**src/rtl/wb_dbg_pkg.sv**
```systemverilog
// Shared constants for the byte-stream Wishbone debug bridge:
// frame opcodes, response codes and the controller state encoding.
package wb_dbg_pkg;

    localparam logic [7:0] OP_WRITE = 8'h01;
    localparam logic [7:0] OP_READ  = 8'h02;
    localparam logic [7:0] RSP_ACK  = 8'hA5;
    localparam logic [7:0] RSP_ERR  = 8'hEE;

    localparam logic [2:0] ST_IDLE = 3'd0;
    localparam logic [2:0] ST_ADDR = 3'd1;
    localparam logic [2:0] ST_DATA = 3'd2;
    localparam logic [2:0] ST_BUS  = 3'd3;
    localparam logic [2:0] ST_RESP = 3'd4;

    // Byte idx of a 32-bit word, MSB first.
    function automatic logic [7:0] word_byte(input logic [31:0] w, input logic [1:0] idx);
        logic [7:0] b;
        case (idx)
            2'd0:    b = w[31:24];
            2'd1:    b = w[23:16];
            2'd2:    b = w[15:8];
            default: b = w[7:0];
        endcase
        return b;
    endfunction

endpackage

```
**src/rtl/wb_dbg_master.sv**
```systemverilog
// Serial debug bridge: framed read/write commands from a byte source become
// single 32-bit Wishbone cycles, results go back out as response bytes.
//
// state   | meaning
// IDLE    | waiting for an opcode byte; unknown opcodes are dropped
// ADDR    | collecting 4 address bytes, MSB first
// DATA    | collecting 4 write-data bytes, MSB first
// BUS     | Wishbone cycle in flight, waiting for ack/err/timeout
// RESP    | streaming response bytes to the sink
module wb_dbg_master
    import wb_dbg_pkg::*;
#(
    parameter int timeout = 1024
) (
    input  logic        clk,
    input  logic        reset_n,
    input  logic [7:0]  rx_data,
    input  logic        rx_valid,
    output logic        rx_ready,
    output logic [7:0]  tx_data,
    output logic        tx_valid,
    input  logic        tx_ready,
    output logic [31:0] wb_adr_o,
    output logic [31:0] wb_dat_o,
    input  logic [31:0] wb_dat_i,
    output logic [3:0]  wb_sel_o,
    output logic        wb_we_o,
    output logic        wb_cyc_o,
    output logic        wb_stb_o,
    input  logic        wb_ack_i,
    input  logic        wb_err_i,
    output logic        busy
);

    localparam int TW = $clog2(timeout) + 1;

    logic [2:0]    state;
    logic [1:0]    byte_cnt;
    logic          is_write;
    logic          resp_read;
    logic [23:0]   adr_sr;
    logic [23:0]   dat_sr;
    logic [31:0]   rd_data;
    logic [TW-1:0] tmo_cnt;
    logic          cyc;

    logic rx_fire;
    logic tx_fire;
    logic tmo_hit;

    assign rx_fire  = rx_valid && rx_ready;
    assign tx_fire  = tx_valid && tx_ready;
    assign tmo_hit  = (tmo_cnt == TW'(timeout - 1));
    assign wb_cyc_o = cyc;
    assign wb_stb_o = cyc;
    assign busy     = (state != ST_IDLE);

    always_ff @(posedge clk or negedge reset_n) begin
        if (!reset_n) begin
            state     <= ST_IDLE;
            byte_cnt  <= 2'd0;
            is_write  <= 1'b0;
            resp_read <= 1'b0;
            adr_sr    <= '0;
            dat_sr    <= '0;
            rd_data   <= '0;
            tmo_cnt   <= '0;
            cyc       <= 1'b0;
            wb_we_o   <= 1'b0;
            wb_sel_o  <= 4'h0;
            wb_adr_o  <= '0;
            wb_dat_o  <= '0;
            rx_ready  <= 1'b0;
            tx_valid  <= 1'b0;
            tx_data   <= 8'h00;
        end else begin
            case (state)
                ST_IDLE: begin
                    rx_ready <= 1'b1;
                    if (rx_fire && (rx_data == OP_WRITE || rx_data == OP_READ)) begin
                        state    <= ST_ADDR;
                        is_write <= (rx_data == OP_WRITE);
                        byte_cnt <= 2'd0;
                    end
                end

                ST_ADDR: begin
                    if (rx_fire) begin
                        byte_cnt <= byte_cnt + 2'd1;
                        if (byte_cnt == 2'd3) begin
                            // Low two address bits are dropped: word accesses only.
                            wb_adr_o <= {adr_sr, rx_data[7:2], 2'b00};
                            if (is_write) begin
                                state <= ST_DATA;
                            end else begin
                                state    <= ST_BUS;
                                rx_ready <= 1'b0;
                                cyc      <= 1'b1;
                                wb_we_o  <= 1'b0;
                                wb_sel_o <= 4'hF;
                                tmo_cnt  <= '0;
                            end
                        end else begin
                            adr_sr <= {adr_sr[15:0], rx_data};
                        end
                    end
                end

                ST_DATA: begin
                    if (rx_fire) begin
                        byte_cnt <= byte_cnt + 2'd1;
                        if (byte_cnt == 2'd3) begin
                            wb_dat_o <= {dat_sr, rx_data};
                            state    <= ST_BUS;
                            rx_ready <= 1'b0;
                            cyc      <= 1'b1;
                            wb_we_o  <= 1'b1;
                            wb_sel_o <= 4'hF;
                            tmo_cnt  <= '0;
                        end else begin
                            dat_sr <= {dat_sr[15:0], rx_data};
                        end
                    end
                end

                ST_BUS: begin
                    if (wb_err_i || wb_ack_i || tmo_hit) begin
                        cyc       <= 1'b0;
                        wb_we_o   <= 1'b0;
                        wb_sel_o  <= 4'h0;
                        state     <= ST_RESP;
                        byte_cnt  <= 2'd0;
                        tx_valid  <= 1'b1;
                        rd_data   <= wb_dat_i;
                        resp_read <= !wb_err_i && wb_ack_i && !is_write;
                        if (wb_err_i || !wb_ack_i)
                            tx_data <= RSP_ERR;
                        else if (is_write)
                            tx_data <= RSP_ACK;
                        else
                            tx_data <= wb_dat_i[31:24];
                    end else begin
                        tmo_cnt <= tmo_cnt + TW'(1);
                    end
                end

                ST_RESP: begin
                    // One idle cycle between bytes: tx_valid drops on acceptance.
                    if (tx_fire) begin
                        tx_valid <= 1'b0;
                        if (!resp_read || byte_cnt == 2'd3) begin
                            state    <= ST_IDLE;
                            rx_ready <= 1'b1;
                        end else begin
                            byte_cnt <= byte_cnt + 2'd1;
                        end
                    end else if (!tx_valid) begin
                        tx_valid <= 1'b1;
                        tx_data  <= word_byte(rd_data, byte_cnt);
                    end
                end

                default: begin
                    state <= ST_IDLE;
                end
            endcase
        end
    end

endmodule

```
**config.mk**
```make
export PLATFORM = asap7
export DESIGN_NAME = wb_dbg_master
export DESIGN_NICKNAME = d
export VERILOG_FILES = /design/src/rtl/wb_dbg_pkg.sv /design/src/rtl/wb_dbg_master.sv
export SDC_FILE = /design/constraint.sdc
export NUM_CORES = 1
export LEC_CHECK = 0
export BUFFER_PORTS_ARGS = -buffer_cell BUFx4_ASAP7_75t_R
export CAP_MARGIN = 30
export CELL_PAD_IN_SITES_DETAIL_PLACEMENT = 1
export CELL_PAD_IN_SITES_GLOBAL_PLACEMENT = 2
export CORE_MARGIN = 1.5
export CORE_UTILIZATION = 40
export CORNER = WC
export CTS_CLUSTER_SIZE = 20
export DETAILED_ROUTE_END_ITERATION = 16
export PLACE_DENSITY_LB_ADDON = 0.1
export SYNTH_ARGS = -nofsm -noshare
export SYNTH_HDL_FRONTEND = slang
export SYNTH_SLANG_ARGS = --single-unit
```
**constraint.sdc**
```tcl
# times in ps, capacitances in fF
create_clock -name clk -period 550 [get_ports clk]
set_input_delay 82.5 -clock clk [delete_from_list [all_inputs] [get_ports clk]]
set_output_delay 82.5 -clock clk [all_outputs]
set_load 1 [all_outputs]
```
==> flow_metrics.tcl, run 1 <==
set metrics [dict create \
    status "complete, no violations" \
    synth_common_cells "172 x DFFASRHQNx1, 108 x INVx1, 75 x AO21x1" \
    whs_ps 6.34 \
    final_max_slew_viol_count 0 \
    clkTransAtPathRegs_ps 27 \
    synth_top_area_share_pct 54.3 \
    grt_usage_pct 7.65 \
    synth_warnings 1 \
    grt_max_degree 63 \
    syn_to_final_growth_pct 25.5 \
    grt_pass1_wl_um 4060 \
    synth.avg_cell_area_um2 0.149 \
    pin_count 128 \
    tightest_slew_ps 194 \
    worstHoldPathType "primary input to flop" \
    drt_wl_total_um 2560 \
    die_x_um 20.3 \
    crit_required_ps 643 \
    path_delay_family "simple AND/OR/NAND/NOR gates" \
    route.detailed.drc 0 \
    clockRootBuffer "BUFx4" \
    setup_ws_ps 32.3 \
    drv_cap 0 \
    finalSetupViolations 0 \
    cts_tree "done" \
    p_leak_nw 1460 \
    yosysTopAreaCell "DFFASRHQNx1" \
    drive_gt1_share_pct 32.1 \
    synth.distinct_cells 31 \
    drt_iter0_drc 222 \
    post-dp-hpwl_um 1860 \
    async_reset_ff_share_pct 100 \
    crit_type "flop to flop" \
    end_kind "flop" \
    fin_skew_ps 9.59 \
    cts_buffer_depth 2 \
    critical_path.cell_chain "OR5x1, OR5x1, AOI21x1, BUFx2, AND2x2, AO21x1" \
    cts_buffers 17 \
    power.density_nw_per_um2 9740 \
    netlist_instances 808 \
    dieArea_um2 413 \
    fmax_ghz 1.93 \
    ctsHtreeMaxLevel 4 \
    antenna_left 0 \
    ys_ff_latch 172 \
    initial_core_util_pct 40.8 \
    path_buf_inv 1 \
    clkLatencyLatePin_ps 128 \
    coreArea_um2 294 \
    peakVddDrop_mv 2.80 \
    dominantRegCellSynth "DFFASRHQNx1" \
    netlist_top_cells_area "DFFASRHQNx1 54%, AO21x1 5.5%, OA21x2 5.0%" \
    fp-row-count 63 \
    grt_pass1_vias 7637 \
    fin_setup_tns_ps 0 \
    viasPerCell 6.35 \
    arrival_ps 610 \
    die_h_um 20.3 \
    crit_path_top_delay_cell "DFFASRHQNx1" \
    routedWlPerCell_um 2.00 \
    gp_congestion 0.533 \
    critPathMaxStageDelay_ps 112 \
    antenna_cells 0 \
    maxSlewHeadroom_pct 39.3 \
    firstDrtPassIters 3 \
    fin_nets 1187 \
    overflow 0 \
    port_buffers 125 \
    critPathMaxFanout 19 \
    synth_seq_area_share_pct 54.3 \
    ff2ff_setup_slack_ps 32 \
    synthesis.area_um2 120 \
    crit_path_start_kind "flop" \
    clkSinkCount 172 \
    yosysMostFrequentCell "DFFASRHQNx1" \
    grt_setup_unrepaired "no" \
    min_period_ps 518 \
    power_mw 1.47 \
    finalHoldViolCount 0 \
    cpMostUsedCell "OR5x1" \
    min_period_over_period_pct 94.1 \
    dr_total_vias 8128 \
    pre_cts_ws_ps 39.1 \
]
through the flow:
step | util (%) | instances | area (um^2)
final | 51.2 | 1280 | 151
after global routing | 51.2 | 1280 | 151
after CTS | 51.0 | 1273 | 150
after detailed placement | 48.6 | 1212 | 143
after global placement | 48.6 | 1212 | 143
after floorplan | - | 980 | 128
power by group:
| part | internal [mW] | leakage [nW] | total (mW) | switching (mW) |
|---|---|---|---|---|
| logic | 0.353 | 940 | 0.648 | 0.293 |
| registers | 0.488 | 417 | 0.574 | 0.0850 |
| clock network | 0.132 | 102 | 0.245 | 0.113 |
placed cells by master (no fill, tap or decap), types with 3 or more instances in the layout:
cell	n
BUFx6f	4
BUFx4	125
OAI21x1	18
DFFASRHQNx1	172
OR3x1	29
OR5x1	4
AO32x1	4
BUFx10	19
OAI22x1	3
OR2x2	4
BUFx2	59
INVx3	3
OR4x1	11
NOR2x1	53
BUFx3	3
AND4x1	9
AOI21x1	38
OA21x2	59
OA22x2	3
AND2x2	64
AND3x1	13
INVx4	3
OA211x2	12
INVx1	108
NAND2x1	68
AO21x1	75
TIEHIx1	172
layout make-up:
type / instances / area (um^2)
multi-input cells: 477 / 46.2
repair buffers: 191 / 18.0
well taps: 126 / 3.67
clock buffers: 22 / 4.23
fillers: 2007 / 143
inverters: 108 / 4.72
flip-flops and latches: 172 / 65.2
tie cells: 174 / 7.61
clock inverters: 10 / 0.948
logic make-up after synthesis:
family,Yosys count,synth area share [%]
XOR/XNOR,3,0.401
buffers and inverters,157,7.13
flip-flops,172,54.3
AO/OA/AOI/OAI,217,18.9
AND/OR/NAND/NOR,257,19.2
other,2,0.0729
state kept, by name, summed over array words and instances (netlist names):
name,flops
is_write,1
wb_adr_o,30
tx_data,8
rd_data,32
wb_sel_o,1
tx_valid,1
byte_cnt,2
wb_we_o,1
state,3
resp_read,1
tmo_cnt,11
adr_sr,24
wb_dat_o,32
rx_ready,1
dat_sr,24
routing by layer:
metal	track usage, %	vias up	wire [um]
M7	0	-	0
M3	15.9	331	1280
M6	0	0	0
M2	17.4	4590	1030
M5	2.09	0	96
M4	2.05	90	156
M1	-	3117	-
worst paths after layout:
path	from	to	depth (start not counted)
setup / recovery	tmo_cnt[6]	rd_data[1]	6
hold / removal	rx_data[4]	adr_sr[4]	2
hold reg to reg	wb_sel_o[2]	wb_sel_o[2]	1
setup reg to reg	tmo_cnt[6]	rd_data[1]	6
min in group asynchronous	reset_n	wb_dat_o[23]	3
max in group asynchronous	reset_n	wb_adr_o[12]	4
repair_timing:
| item | 4_1_cts | 5_1_grt |
|---|---|---|
| hold buffers | 29 | 5 |
| endpoints found under the setup margin | 0 | 1 |
| setup buffers | 0 | 2 |
| hold endpoints to repair | 94 | 6 |
| resized for setup | 0 | 1 |
No activity file was read; power rests on OpenSTA's default activity.
==> run 2: changes to the inputs <==
--- a/config.mk
+++ b/config.mk
@@ -7,10 +7,10 @@
 export LEC_CHECK = 0
 export BUFFER_PORTS_ARGS = -buffer_cell BUFx4_ASAP7_75t_R
 export CAP_MARGIN = 30
-export CELL_PAD_IN_SITES_DETAIL_PLACEMENT = 1
-export CELL_PAD_IN_SITES_GLOBAL_PLACEMENT = 2
+export CELL_PAD_IN_SITES_DETAIL_PLACEMENT = 0
+export CELL_PAD_IN_SITES_GLOBAL_PLACEMENT = 1
 export CORE_MARGIN = 1.5
-export CORE_UTILIZATION = 40
+export CORE_UTILIZATION = 47
 export CORNER = WC
 export CTS_CLUSTER_SIZE = 20
 export DETAILED_ROUTE_END_ITERATION = 16
==> flow_metrics.tcl, run 2 (synthesized netlist as in run 1, its figures left out) <==
set metrics [dict create \
    crit_start "tmo_cnt[7]" \
    cts_buffers 17 \
    clkSinkCount 172 \
    route.detailed.drc 0 \
    hold_end "adr_sr[3]" \
    fp-row-count 58 \
    drt_iter0_drc 124 \
    syn_to_final_growth_pct 25.9 \
    grt_setup_unrepaired "no" \
    drive_gt1_share_pct 32.2 \
    num-fill-cells 1373 \
    critPathMaxFanout 22 \
    mostFrequentLayoutCells "172 x DFFASRHQNx1, 172 x TIEHIx1, 125 x BUFx4" \
    dr_total_vias 8148 \
    final_max_slew_viol_count 0 \
    cts_buffer_depth 2 \
    fin_nets 1189 \
    die_x_um 19.0 \
    p_leak_nw 1470 \
    post-dp-hpwl_um 1740 \
    fin_setup_tns_ps 0 \
    grt_max_degree 85 \
    reg2reg_depth 6 \
    reg_top3 "rd_data x32, wb_dat_o x32, wb_adr_o x30" \
    peakVddDrop_mv 3.62 \
    crit_required_ps 645 \
    grt_pass1_wl_um 3830 \
    m4_usage_pct 2.21 \
    power_mw 1.47 \
    ctsHtreeMaxLevel 4 \
    grt_pass1_vias 7396 \
    dieArea_um2 360 \
    r2r-end "rd_data[22]" \
    port_buffers 125 \
    overflow 0 \
    arrival_ps 618 \
    clkTransAtPathRegs_ps 28 \
    coreArea_um2 249 \
    r2r-start "tmo_cnt[7]" \
    fin_skew_ps 9.53 \
    routedWlPerCell_um 1.87 \
    cts_setup_buffers 0 \
    clockRootBuffer "BUFx4" \
    tightest_slew_ps 265 \
    fmax_ghz 1.91 \
    finalHoldViolCount 0 \
    status "complete, no violations" \
    min_from "rx_data[3]" \
    gr-usage-m2_pct 19.0 \
    top_usage_layer "M2" \
    viasPerCell 6.41 \
    die_h_um 19.0 \
    pin_count 128 \
    cts_tree "done" \
    crit_path_start_kind "flop" \
    antenna_left 0 \
    firstDrtPassIters 4 \
    min_period_over_period_pct 95.0 \
    use_m3_pct 15.9 \
    drt_wl_total_um 2380 \
    worstHoldPathType "primary input to flop" \
    drv_cap 0 \
    power.density_nw_per_um2 9700 \
    ff2ff_setup_slack_ps 27 \
    min_period_ps 523 \
    end_kind "flop" \
    clkLatencyLatePin_ps 127 \
    initial_core_util_pct 48.1 \
    whs_path_depth 2 \
    gp_congestion 0.537 \
    finalSetupViolations 0 \
    antenna_cells 0 \
    crit_type "flop to flop" \
    maxSlewHeadroom_pct 17.2 \
    grt_usage_pct 8.04 \
]
## run 2: changes by cell type in the layout (fill, tap and decap cells not counted), moves of 2 or more
cell          before  now
INVx5              2    5
INVx8              1    5
INVx3              3    0
BUFx3              3    7
INVx4              3    1
BUFx2             59   57
BUFx10            19   16
CKINVDCx6p67       0    2
## run 2: worst max path at each step
stage / end / slack, ps / depth (start not counted)
after global placement: rd_data[18] / 43 / 6
after detailed placement: rd_data[18] / 39 / 6
after floorplan: tmo_cnt[5] / 65 / 8
after CTS: rd_data[18] / 31 / 6
final: rd_data[22] / 27 / 6
after global routing: rd_data[29] / 11 / 7
## run 2: what timing repair did
item,4_1_cts,5_1_grt
hold buffers,27,6
endpoints found under the hold margin,108,13
resized for setup,0,0
## run 2: area by class of cell
| cell class | instances | area [um^2] | area share [%] |
|---|---|---|---|
| flip-flops and latches | 172 | 65.2 | 43.1 |
| multi-input cells | 477 | 46.2 | 30.5 |
| repair buffers | 193 | 18.2 | 12.1 |
| tie cells | 174 | 7.61 | 5.04 |
| inverters | 108 | 4.72 | 3.13 |
| clock buffers | 18 | 3.44 | 2.28 |
| well taps | 116 | 3.38 | 2.24 |
| clock inverters | 14 | 2.38 | 1.57 |
## run 2: critical path, stage by stage (launching register included)
cell         delay, ps
DFFASRHQNx1        109
OR5x1               82
OR5x1               97
AOI21x1             49
BUFx6f              57
BUFx6f              51
AO21x1              36
## run 2: report_power, final
part	leakage (nW)	switching, mW	internal (mW)	total (mW)
Combinational	953	0.289	0.353	0.643
Clock	103	0.129	0.118	0.247
Sequential	417	0.0871	0.488	0.576
## run 2: metal layers
layer  wire (um)  up-vias
M1             -     3121
M2           958     4545
M3          1160      393
M4           178       87
M5            79        2
M6             0        0
M7             0        -
## run 2: through the flow
| step | instances | util (%) | setup WS, ps | hold slack, ps | area [um^2] |
|---|---|---|---|---|---|
| after floorplan | 980 | - | 64.7 | 54.3 | 128 |
| after global placement | 1207 | 57.3 | 43.2 | 82.9 | 143 |
| after detailed placement | 1207 | 57.3 | 38.9 | 84.1 | 143 |
| after CTS | 1266 | 60.4 | 30.6 | 0.302 | 151 |
| after global routing | 1272 | 60.6 | 11.3 | 0.519 | 151 |
| final | 1272 | 60.6 | 27.3 | 5.62 | 151 |
